### config.mk
export PLATFORM = asap7
export DESIGN_NAME = nec_ir_decoder
export DESIGN_NICKNAME = d
export VERILOG_FILES = /design/src/rtl/nec_ir_decoder_pkg.sv /design/src/rtl/nec_ir_decoder_clkdiv.sv /design/src/rtl/nec_ir_decoder.sv
export SDC_FILE = /design/constraint.sdc
export NUM_CORES = 1
export LEC_CHECK = 0
export BUFFER_PORTS_ARGS = -buffer_cell BUFx2_ASAP7_75t_R
export CAP_MARGIN = 20
export CORE_MARGIN = 1
export CORE_UTILIZATION = 35
export CORNER = TC
export DETAILED_ROUTE_END_ITERATION = 7
export PLACE_DENSITY_LB_ADDON = 0.1
export SLEW_MARGIN = 20
export SYNTH_ARGS = -nofsm -noshare
export SYNTH_HDL_FRONTEND = slang
export SYNTH_HIERARCHICAL = 1
export SYNTH_MINIMUM_KEEP_SIZE = 0
export SYNTH_SLANG_ARGS = --single-unit
### constraint.sdc
# times in ps, capacitances in fF
create_clock -name clkIN -period 494 [get_ports clkIN]
set_clock_uncertainty 15 [all_clocks]
set_input_delay 74.1 -clock clkIN [delete_from_list [all_inputs] [get_ports clkIN]]
set_output_delay 74.1 -clock clkIN [all_outputs]
set_load 1 [all_outputs]
### src/rtl/nec_ir_decoder_pkg.sv
`default_nettype none
// ============================================================================
// Module      : nec_ir_pkg
// Description : Shared types and timing windows for the NEC IR frame decoder.
//               All durations are expressed in measurement ticks (10 us each
//               at the nominal tick rate).
// Revision    : 1.0 - initial release
// ============================================================================
package nec_ir_pkg;

    typedef enum logic [2:0] {
        IDLE       = 3'd0,
        LEAD_MARK  = 3'd1,
        LEAD_SPACE = 3'd2,
        BIT_MARK   = 3'd3,
        BIT_SPACE  = 3'd4,
        STOP_MARK  = 3'd5
    } nec_state_t;

    localparam int DUR_W = 11;
    typedef logic [DUR_W-1:0] dur_t;

    // Duration counter ceiling; reaching it means the line has gone quiet.
    localparam dur_t DUR_MAX = '1;

    localparam dur_t LEAD_MARK_MIN  = 11'd800;
    localparam dur_t LEAD_MARK_MAX  = 11'd1000;
    localparam dur_t LEAD_DATA_MIN  = 11'd400;
    localparam dur_t LEAD_DATA_MAX  = 11'd500;
    localparam dur_t LEAD_REP_MIN   = 11'd200;
    localparam dur_t LEAD_REP_MAX   = 11'd250;
    localparam dur_t BIT_MARK_MIN   = 11'd40;
    localparam dur_t BIT_MARK_MAX   = 11'd70;
    localparam dur_t SPACE0_MIN     = 11'd40;
    localparam dur_t SPACE0_MAX     = 11'd70;
    localparam dur_t SPACE1_MIN     = 11'd140;
    localparam dur_t SPACE1_MAX     = 11'd190;
    localparam dur_t STOP_MARK_MIN  = 11'd40;
    localparam dur_t STOP_MARK_MAX  = 11'd70;

    localparam int NEC_BITS = 32;

    // Inclusive window test on a measured duration.
    function automatic logic in_window(input dur_t d, input dur_t lo, input dur_t hi);
        return (d >= lo) && (d <= hi);
    endfunction

endpackage
`default_nettype wire

### src/rtl/nec_ir_decoder_clkdiv.sv
`default_nettype none
// ============================================================================
// Module      : ClockDivider
// Description : Free-running divider producing a one-clock tick strobe every
//               VALUE clocks. VALUE = 1 yields a tick on every clock.
// Ports       : clk_i  - clock
//               rst_ni - asynchronous active-low reset
//               tick_o - one-clock strobe every VALUE clocks
// Revision    : 1.0 - initial release
// ============================================================================
module ClockDivider #(
    parameter int unsigned VALUE = 500
) (
    input  logic clk_i,
    input  logic rst_ni,
    output logic tick_o
);

    localparam int unsigned     c_CW   = (VALUE > 1) ? $clog2(VALUE) : 1;
    localparam logic [c_CW-1:0] c_LAST = c_CW'(VALUE - 1);

    logic [c_CW-1:0] cnt_q;

    always_ff @(posedge clk_i or negedge rst_ni) begin
        if (!rst_ni) begin
            cnt_q <= '0;
        end else if (cnt_q == c_LAST) begin
            cnt_q <= '0;
        end else begin
            cnt_q <= cnt_q + 1'b1;
        end
    end

    assign tick_o = (cnt_q == c_LAST);

endmodule
`default_nettype wire

### src/rtl/nec_ir_decoder.sv
`default_nettype none
// ============================================================================
// Module      : nec_ir_decoder
// Description : Decodes NEC infrared frames from a filtered, active-high mark
//               line. Each accepted 32-bit code is presented on dataOUT with a
//               one-clock strobe; optional repeat frames re-strobe the last
//               accepted code.
// Ports       : clkIN           - system clock
//               nResetIN        - asynchronous active-low reset
//               rxIN            - IR line, 1 = mark, already synchronised
//               dataReceivedOUT - one-clock strobe, dataOUT holds a new code
//               dataOUT         - last accepted code, first bit in [31]
// Revision    : 1.0 - initial release
// ============================================================================
module nec_ir_decoder
    import nec_ir_pkg::*;
#(
    parameter int unsigned CLOCK_SPEED   = 50_000_000,
    parameter int unsigned TICK_HZ       = 100_000,
    parameter bit          CHECK_INVERSE = 1'b1,
    parameter bit          REPEAT_ENABLE = 1'b0
) (
    input  logic        clkIN,
    input  logic        nResetIN,
    input  logic        rxIN,
    output logic        dataReceivedOUT,
    output logic [31:0] dataOUT
);

    // A clock slower than the tick rate degenerates to one tick per clock.
    localparam int unsigned c_TICK_DIV =
        (CLOCK_SPEED / TICK_HZ) > 0 ? (CLOCK_SPEED / TICK_HZ) : 1;
    localparam logic [5:0]  c_LAST_BIT = 6'(NEC_BITS - 1);

    // ------------------------------------------------------------------
    // Timing base
    // ------------------------------------------------------------------
    logic w_tick;

    ClockDivider #(
        .VALUE (c_TICK_DIV)
    ) u_tick_div (
        .clk_i  (clkIN),
        .rst_ni (nResetIN),
        .tick_o (w_tick)
    );

    logic rx_q;
    dur_t dur_q;
    logic w_rise;
    logic w_fall;
    logic w_edge;
    logic w_sat;

    assign w_rise = rxIN & ~rx_q;
    assign w_fall = ~rxIN & rx_q;
    assign w_edge = w_rise | w_fall;
    assign w_sat  = (dur_q == DUR_MAX);

    // dur_q holds the length of the current level; at an edge it is the
    // length of the level that the edge terminates.
    always_ff @(posedge clkIN or negedge nResetIN) begin
        if (!nResetIN) begin
            rx_q  <= 1'b0;
            dur_q <= '0;
        end else begin
            rx_q <= rxIN;
            if (w_edge) begin
                dur_q <= '0;
            end else if (w_tick && !w_sat) begin
                dur_q <= dur_q + 1'b1;
            end
        end
    end

    // ------------------------------------------------------------------
    // Frame FSM
    // ------------------------------------------------------------------
    nec_state_t  state_q,  state_d;
    logic [31:0] sr_q,     sr_d;
    logic [5:0]  bitcnt_q, bitcnt_d;
    logic        rpt_q,    rpt_d;
    logic        valid_q,  valid_d;
    logic [31:0] data_q,   data_d;
    logic        strobe_q, strobe_d;

    always_ff @(posedge clkIN or negedge nResetIN) begin
        if (!nResetIN) begin
            state_q  <= IDLE;
            sr_q     <= '0;
            bitcnt_q <= '0;
            rpt_q    <= 1'b0;
            valid_q  <= 1'b0;
            data_q   <= '0;
            strobe_q <= 1'b0;
        end else begin
            state_q  <= state_d;
            sr_q     <= sr_d;
            bitcnt_q <= bitcnt_d;
            rpt_q    <= rpt_d;
            valid_q  <= valid_d;
            data_q   <= data_d;
            strobe_q <= strobe_d;
        end
    end

    always_comb begin
        state_d  = state_q;
        sr_d     = sr_q;
        bitcnt_d = bitcnt_q;
        rpt_d    = rpt_q;
        valid_d  = valid_q;
        data_d   = data_q;
        strobe_d = 1'b0;

        case (state_q)
            IDLE: begin
                if (w_rise) begin
                    state_d = LEAD_MARK;
                    rpt_d   = 1'b0;
                end
            end
            LEAD_MARK: begin
                if (w_fall) begin
                    state_d = in_window(dur_q, LEAD_MARK_MIN, LEAD_MARK_MAX) ? LEAD_SPACE : IDLE;
                end
            end
            LEAD_SPACE: begin
                if (w_rise) begin
                    if (in_window(dur_q, LEAD_DATA_MIN, LEAD_DATA_MAX)) begin
                        state_d  = BIT_MARK;
                        bitcnt_d = '0;
                    end else if (in_window(dur_q, LEAD_REP_MIN, LEAD_REP_MAX)) begin
                        state_d = STOP_MARK;
                        rpt_d   = 1'b1;
                    end else begin
                        state_d = IDLE;
                    end
                end
            end
            BIT_MARK: begin
                if (w_fall) begin
                    state_d = in_window(dur_q, BIT_MARK_MIN, BIT_MARK_MAX) ? BIT_SPACE : IDLE;
                end
            end
            BIT_SPACE: begin
                // The bit value is only known once its space ends.
                if (w_rise) begin
                    if (in_window(dur_q, SPACE0_MIN, SPACE0_MAX) ||
                        in_window(dur_q, SPACE1_MIN, SPACE1_MAX)) begin
                        sr_d     = {sr_q[30:0], in_window(dur_q, SPACE1_MIN, SPACE1_MAX)};
                        bitcnt_d = bitcnt_q + 1'b1;
                        state_d  = (bitcnt_q == c_LAST_BIT) ? STOP_MARK : BIT_MARK;
                    end else begin
                        state_d = IDLE;
                    end
                end
            end
            STOP_MARK: begin
                if (w_fall) begin
                    state_d = IDLE;
                    if (in_window(dur_q, STOP_MARK_MIN, STOP_MARK_MAX)) begin
                        if (rpt_q) begin
                            strobe_d = REPEAT_ENABLE && valid_q;
                        end else if (!CHECK_INVERSE || (sr_q[7:0] == ~sr_q[15:8])) begin
                            data_d   = sr_q;
                            valid_d  = 1'b1;
                            strobe_d = 1'b1;
                        end
                    end
                end
            end
            default: begin
                state_d = IDLE;
            end
        endcase

        // A line that stops toggling mid-frame abandons the frame.
        if ((state_q != IDLE) && !w_edge && w_sat) begin
            state_d = IDLE;
        end
    end

    assign dataOUT         = data_q;
    assign dataReceivedOUT = strobe_q;

endmodule
`default_nettype wire

==> Yosys cells after proc, flatten, opt, wreduce, memory -nomap -nowiden <==
Index checks and enable logic that the tools add are counted.
{ "classes": {"n_addsub": 3, "order_cmp": 10, "n_eq_ne": 22, "n_mux": 32, "bitwise": 7, "n_reduce_logical": 21} }
{ "op_table": {"columns": ["operator", "n"], "rows": [
  ["3-bit 2-to-1 mux", 12],
  ["6-bit 2-to-1 mux", 4],
  ["11-bit by 8-bit greater-or-equal comparator with 1-bit output, second input constant", 2],
  ["11-bit by 8-bit <= comparator with 1-bit output, second input constant", 2],
  ["11-bit 2-to-1 mux", 2],
  ["3-bit inequality test, second input constant", 6],
  ["3-bit one-hot mux with 6 select lines", 1],
  ["5-bit AND reduction", 3],
  ["2-bit inequality test, second input constant", 7],
  ["6-bit one-hot mux with 2 select lines", 1],
  ["11-bit by 1-bit adder with 11-bit output, second input constant", 1],
  ["11-bit == test, second input constant", 1],
  ["11-bit by 10-bit greater-or-equal comparator with 1-bit output, second input constant", 1],
  ["11-bit by 6-bit greater-or-equal comparator with 1-bit output, second input constant", 1],
  ["11-bit by 9-bit greater-or-equal comparator with 1-bit output, second input constant", 1],
  ["11-bit by 10-bit <= comparator with 1-bit output, second input constant", 1],
  ["11-bit by 7-bit <= comparator with 1-bit output, second input constant", 1],
  ["11-bit by 9-bit <= comparator with 1-bit output, second input constant", 1],
  ["9-bit by 1-bit adder with 9-bit output, second input constant", 1],
  ["9-bit == test, second input constant", 1],
  ["1-bit 2-to-1 mux", 9],
  ["9-bit 2-to-1 mux", 1],
  ["8-bit == test", 1],
  ["1-bit logical AND", 8],
  ["18 further kinds", 26]
]} }
{ "totals": {"register_bits": 96, "input_bits": 3, "output_inout_bits": 33, "elab_cells": 104} }

==> Longest topological paths before layout <==
Gate-level depths: netlist of the first run.
{ "depth": {"word_depth": 8, "mapped_depth": 9, "ltp_nobuf": 7} }

==> By module <==
Netlist of the first run, hierarchy kept.
{ "by_module_without_submodules": {"columns": ["mod", "instances", "cells_each", "area_per_inst_um2", "seq_area_each_um2"], "rows": [
  ["nec_ir_decoder", 1, 452, 69.270, 32.980],
  ["ClockDivider", 1, 34, 6.080, 3.412]
]} }

==> Worst setup path before layout of the first run <==
OpenSTA, ideal clock, no wires.
{ "synth_timing": {"kind": "reg-to-reg", "from": "reg dur_q[5]", "to": "reg bitcnt_q[2]", "setup_ps": 27.9, "t_arrival_ps": 320.3, "required_ps": 451.1, "slack_ps": 130.7, "stages_incl_launch_ff": 8, "n_path_buf": 1, "period_less_slack_ps": 363.3, "cell_sequence": "DFFASRHQNx1 -> OA211x2 -> OR4x1 -> OR5x1 -> AO21x1 -> BUFx6f -> OR4x1 -> OAI21x1"} }
{ "synth_via": {"elab_chain_len": 5, "elab_cells_between_ends": 13, "classes_between": "6 x order compare; 2 x eq/ne; 5 x reduce/logical"} }
{ "synth_lines": {"columns": ["item", "line", "text"], "rows": [
  ["start: declaration", "nec_ir_decoder.sv:49", "dur_t dur_q;"],
  ["start signal: assignment", "nec_ir_decoder.sv:71", "dur_q <= dur_q + 1'b1;"],
  ["11-bit by 6-bit greater-or-equal comparator with 1-bit output (tied with other cells)", "nec_ir_decoder_pkg.sv:45", "return (d >= lo) && (d <= hi);"],
  ["1-bit logical AND", "nec_ir_decoder_pkg.sv:45", null],
  ["1-bit logical OR", "nec_ir_decoder.sv:149", "if (in_window(dur_q, SPACE0_MIN, SPACE0_MAX) ||"],
  ["2-bit inequality test (no source line)", null, null],
  ["5-bit AND reduction (no source line) *", null, null],
  ["end signal: assignment", "nec_ir_decoder.sv:99", "bitcnt_q <= bitcnt_d;"],
  ["end: declaration", "nec_ir_decoder.sv:81", "logic [5:0] bitcnt_q, bitcnt_d;"]
]} }
Every way passes the cells marked *; elsewhere a longest branch is shown, timed or not.
A chain may end at the register's enable or synchronous reset.

==> Worst setup path after layout of the first run <==
{ "layout_timing": {"from": "reg dur_q[4]", "to": "reg bitcnt_q[2]"} }
Same word-level chain as after synthesis.

==> impl_metrics.csv, run 1 <==
group,metric,value,unit
setup_path,cp_top_family,"simple AND/OR/NAND/NOR gates",
global_routing,grt_util_all_layers,5.73,%
sta,relSlewSlack,35.8,%
route,wl_per_cell,1.78,um
route,drt-initial-drc-count,94,
flow_run,cap_violations,0,
setup_path,crit_type,"register to register",
logic_synthesis,synth_top_flop_cell,"DFFASRHQNx1",
clock_tree,worstSkewPairLatency,68,ps
status,outcome,"finished, final reports clean",
logic_synthesis,ys_seq_elements,96,
logic_synthesis,synth_common_cells,"DFFASRHQNx1, AOI21x1, INVx1",
route,drc_errors,0,
route,ant_nets,0,
sta,worst-slew-pin-transition,206,ps
setup_path,crit_top_cell,"OR4x1",
global_routing,grt_pass1_wl,2110,um
finish,final_nets,606,
route,m4_length,56,um
finish,areaGrowthSynthToFinish,13.1,%
floorplanning,core_area,213,um2
setup_path,worstSetupStartpointType,"register",
logic_synthesis,yosys-top-cells-area,"DFFASRHQNx1, AOI21x1, AND2x2, AND2x4, INVx1",
setup_path,critPathMaxFanout,17,
finish,regArea,36.4,um2
setup_path,worst-path-buf-inv,1,
setup_path,slowest_delay,86,ps
sta,max_freq,2430,MHz
clock_tree,root_buffer,"BUFx4",
global_routing,grt_pass1_vias,4206,
pwr,switching_share,34.1,%
floorplanning,fp.dieW,16.7,um
floorplanning,die_h,16.7,um
logic_synthesis,synthArstFlopShare,100,%
placement,dp_slack,79.2,ps
finish,drive_gt1_share,29.8,%
floorplanning,core.rowCount,54,
pwr,combPwrFrac,14.1,%
finish,multi_input_area,33.3,um2
finish,fillers,1071,
pwr,seq_power_share,50.1,%
sta,setup_slack,81.9,ps
setup_path,cp.arrival,446,ps
finish,utilization,39.9,%
placement,dp_hpwl,920,um
finish,antenna_cells,0,
logic_synthesis,netlist.area_leader.share,48.3,%
pwr,power_density,4420,nW/um2
setup_path,path_cells,"OA211x2, OR4x1, OR5x1, AO21x1, BUFx3, OR4x1, OAI21x1",
route,vias,4573,
sta,period_needed,412,ps
logic_synthesis,synthesis.area,75.3,um2
floorplanning,start_util,35.3,%
clock_tree,cts_tree,"done",
sta,hold_viol,0,
sta,rsz0062_at_grt,"no",
route,drt_wl_total,1280,um
clock_tree,cts_sinks,96,
clock_tree,cts_resized,0,
route,routed_via_density,6.39,
setup_path,required,528,ps
worst_hold_path,hp-class,"input pin to register",
placement,gp_congestion,0.549,
logic_synthesis,yosysMostFrequentCell,"DFFASRHQNx1",
logic_synthesis,yosysTopAreaCell,"DFFASRHQNx1",
logic_synthesis,synth_area_per_cell,0.155,um2
route,dr_wl_m3,607,um
pwr,leakage,72.6,nW
pwr,power.switching,0.128,mW
sta,finalCritPeriodShare,83.4,%
clock_tree,ctsHoldBuffers,1,
clock_tree,ctsHtreeMaxLevel,3,
logic_synthesis,synth_cells,486,
placement,io_buffer_count,35,
global_routing,grt_max_degree,61,
clock_tree,clkTransAtPathRegs,32,ps
pwr,p_clk_share,35.8,%
logic_synthesis,ys_warn_count,33,
floorplanning,die_area,278,um2
clock_tree,numCtsBuffers,9,
setup_path,crit_path_top_delay_cell,"DFFASRHQNx1",
global_routing,grt-ovfl-total,0,
clock_tree,postCtsSetupRepairBufs,0,
route,dr.pass1.iters,4,
sta,maxSlewViolCount,0,
clock_tree,clock_path_buffers,2,
setup_path,end_kind,"register",
route,drt-m2-wl,584,um
logic_synthesis,synth-seq-area-share,48.3,%
pwr,p_int,0.248,mW
floorplanning,pin_count,36,
sta,finalSetupViolations,0,
logic_synthesis,yosysUniqueCellTypes,36,
pwr,vdd_drop_max,1340,uV
sta,tns,0,ps
[cell type report]
cell class	instances	area share, %
Sequential cell	96	42.7
Inverter	51	2.62
Tie cell	96	4.93
Timing Repair Buffer	45	4.23
Tap cell	108	3.69
Clock buffer	10	1.16
Clock inverter	6	1.57
Multi-Input combinational cell	304	39.1
[flip-flops by register name, summed over array words and instances (netlist names)]
signal	flops
dataOUT	32
state_q	3
u_tick_div/cnt_q	9
dataReceivedOUT	1
sr_q	32
rx_q	1
dur_q	11
bitcnt_q	6
rpt_q	1
[power groups by stage]
stage,combinational (mW),sequential (mW),clock (mW)
floorplan,0.0476,0.191,0
CTS,0.0528,0.189,0.139
finish,0.0530,0.188,0.135
detailed placement,0.0526,0.195,0
global route,0.0561,0.189,0.145
global placement,0.0528,0.195,0
[worst paths after layout]
| path | start | to | slack, ps | cells past startpoint |
|---|---|---|---|---|
| worst min register to register | u_tick_div/cnt_q[8] | u_tick_div/cnt_q[8] | 40 | 1 |
| min in group asynchronous | nResetIN | dataOUT[8] | 14 | 1 |
| worst min-delay path | rxIN | rx_q | 14 | 2 |
| worst max-delay path | dur_q[4] | bitcnt_q[2] | 82 | 7 |
| worst max register to register | dur_q[4] | bitcnt_q[2] | 82 | 7 |
| max in group asynchronous | nResetIN | bitcnt_q[1] | 339 | 2 |
[per-layer routing]
| layer | global-route usage [%] | share of wire (%) |
|---|---|---|
| M5 | 1.82 | 2.3 |
| M7 | 0 | 0 |
| M3 | 11.1 | 47 |
| M4 | 1.19 | 4.4 |
| M6 | 0 | 0 |
| M2 | 14.1 | 46 |
[cells by family (layout without fill, tap and decap cells)]
| logic type | Yosys count | count (layout) | synth area share, % |
|---|---|---|---|
| simple gates | 179 | 179 | 24.1 |
| compound gates | 110 | 110 | 16.9 |
| flops | 96 | 96 | 48.3 |
| buf+inv | 84 | 112 | 7.35 |
| xor+xnor | 15 | 15 | 3.19 |
| other cells | 2 | 96 | 0.116 |
[layout by cell type (no fill, tap or decap), drive strengths merged]
master,n
OR2,8
INV,54
BUF,55
AO221,1
AND4,11
NAND2,22
TIEHI,96
AND2,74
OR5,4
NOR2,11
AO33,1
OAI22,2
OR3,16
OA211,10
AOI21,65
XOR2,12
OR4,10
NAND3,4
OAI21,15
CKINVDC,3
OA21,8
AND3,14
DFFASRHQN,96
AND5,5
AO21,6
AOI211,1
AOI22,1
XNOR2,3
[per-stage QoR]
stage          power [mW]  hold slack [ps]  instances  cell area, um2
6_report            0.376             13.9        716            85.2
5_1_grt             0.390             10.7        716            85.2
4_1_cts             0.380             12.4        716            85.2
3_5_place_dp        0.248             41.6        699            82.8
3_3_place_gp        0.248             41.8        699            82.8
2_1_floorplan       0.239             37.9        580            79.5
[worst register-to-register path: stages, from the launching register on]
cell	delay [ps]
DFFASRHQNx1	86
OA211x2	52
OR4x1	45
OR5x1	55
AO21x1	39
BUFx3	44
OR4x1	49
OAI21x1	10
Power figures use the tool's default switching activity.
==> run 2: changes to the inputs <==
clock period = 400 ps   (was 494 ps; I/O delays follow)
==> impl_metrics.csv, run 2 (same netlist as run 1, synthesis figures left out) <==
group,metric,value,unit
status,outcome,"finished, final reports clean",
pwr,vdd_drop_max,1590,uV
clock_tree,root_buffer,"BUFx4",
finish,final_nets,628,
floorplanning,core_area,213,um2
route,drt-initial-drc-count,97,
setup_path,cp.arrival,410,ps
floorplanning,die_area,278,um2
floorplanning,die_h,16.7,um
finish,antenna_cells,0,
route,dr.pass1.iters,3,
clock_tree,clock_path_buffers,2,
setup_path,slowest_delay,64,ps
route,routed_via_density,6.36,
sta,finalSetupViolations,0,
floorplanning,core.rowCount,54,
worst_hold_path,hp-class,"input pin to async pin",
global_routing,grt-ovfl-total,0,
floorplanning,fp.dieW,16.7,um
clock_tree,ctsHtreeMaxLevel,3,
setup_path,crit_type,"register to register",
pwr,power_density,5320,nW/um2
clock_tree,cts_sinks,96,
clock_tree,numCtsBuffers,9,
route,wl_per_cell,1.78,um
sta,hold_viol,0,
clock_tree,worstSkewPairLatency,69,ps
clock_tree,cts_tree,"done",
sta,worst-slew-pin-transition,140,ps
route,drc_errors,0,
setup_path,required,434,ps
setup_path,worst-path-buf-inv,1,
sta,max_freq,2660,MHz
pwr,leakage,76.7,nW
sta,setup_slack,23.9,ps
floorplanning,pin_count,36,
floorplanning,start_util,35.3,%
route,drt-m2-wl,589,um
finish,drive_gt1_share,32.2,%
route,m4_length,50,um
global_routing,grt_pass1_vias,4549,
sta,relSlewSlack,56.2,%
sta,period_needed,376,ps
sta,tns,0,ps
flow_run,cap_violations,0,
finish,areaGrowthSynthToFinish,15.4,%
setup_path,path_cells,"OA211x2, OR4x1, OR5x1, AO21x1, BUFx3, AND2x4, AOI21x1",
placement,gp_congestion,0.538,
sta,holdWs,9.64,ps
route,drt_wl_total,1310,um
setup_path,end_kind,"register",
finish,final_cell_mix,"DFFASRHQNx1, TIEHIx1, AOI21x1, INVx1, AND2x2",
placement,dp_slack,24.8,ps
clock_tree,clkTransAtPathRegs,31,ps
sta,maxSlewViolCount,0,
setup_path,crit_path_top_delay_cell,"DFFASRHQNx1",
global_routing,grt_max_degree,67,
route,ant_nets,0,
placement,io_buffer_count,35,
global_routing,grt_util_all_layers,6.03,%
placement,dp_hpwl,935,um
route,vias,4697,
global_routing,grt_pass1_wl,2230,um
sta,rsz0062_at_grt,"no",
setup_path,worstSetupStartpointType,"register",
finish,fillers,1099,
route,dr_wl_m3,638,um
setup_path,critPathMaxFanout,11,
sta,finalCritPeriodShare,94.0,%
setup_path,cp_top_family,"simple AND/OR/NAND/NOR gates",
==> run 2: routing by layer <==
metal / GRT usage, % / part of all wire [%] / up-vias
M5: 1.86 / 2.4 / 0
M4: 1.22 / 3.8 / 32
M3: 11.7 / 49 / 138
M2: 14.8 / 45 / 2738
M6: 0 / 0 / 0
M1: - / - / 1789
M7: 0 / 0 / -
==> run 2: cell type report <==
cell class / count / area (um2) / share of cell area [%]
timing repair buffer: 67 / 5.58 / 6.42
clock inverter: 6 / 1.06 / 1.22
tap: 108 / 3.15 / 3.62
multi-input combinational: 304 / 33.3 / 38.3
inverter: 51 / 2.23 / 2.57
sequential: 96 / 36.4 / 41.9
tie: 96 / 4.20 / 4.83
clock buffer: 10 / 0.991 / 1.14
==> run 2: power by group <==
group	internal, mW	total [mW]	leakage (nW)	switching (mW)
Clock	0.0533	0.161	1.93	0.108
Sequential	0.227	0.233	18.5	0.00566
Combinational	0.0262	0.0683	56.3	0.0420
Total	0.307	0.463	76.7	0.156
==> run 2: worst reg2reg max path, stage delays in order, from the launching register on <==
cell,delay (ps)
DFFASRHQNx1,64
OA211x2,42
OR4x1,45
OR5x1,55
AO21x1,50
BUFx3,46
AND2x4,30
AOI21x1,11
==> run 2: stage by stage <==
step / utilization [%] / instances / instance area, um2 / total power [mW]
floorplan: - / 580 / 79.5 / 0.295
global placement: 39.6 / 717 / 84.5 / 0.308
detailed placement: 39.6 / 717 / 84.5 / 0.308
CTS: 40.7 / 738 / 86.9 / 0.467
global route: 40.7 / 738 / 86.9 / 0.481
finish: 40.7 / 738 / 86.9 / 0.463
==> run 2: worst paths after layout <==
kind                                startpoint                   to  depth (start not counted)  slack (ps)
min in group clkIN                        rxIN                 rx_q                          3          22
setup reg to reg                      dur_q[5]             sr_q[13]                          7          24
hold reg to reg            u_tick_div/cnt_q[8]  u_tick_div/cnt_q[8]                          1          41
setup / recovery                      dur_q[5]             sr_q[13]                          7          24
hold / removal                        nResetIN             dur_q[6]                          3          10
max in group asynchronous             nResetIN             sr_q[25]                          4         257
==> run 2: repair_timing <==
action | in CTS | in global routing
gates resized for setup | 0 | 0
setup buffers | 0 | 0
hold buffers | 5 | 0
endpoints found under the hold margin | 31 | 0
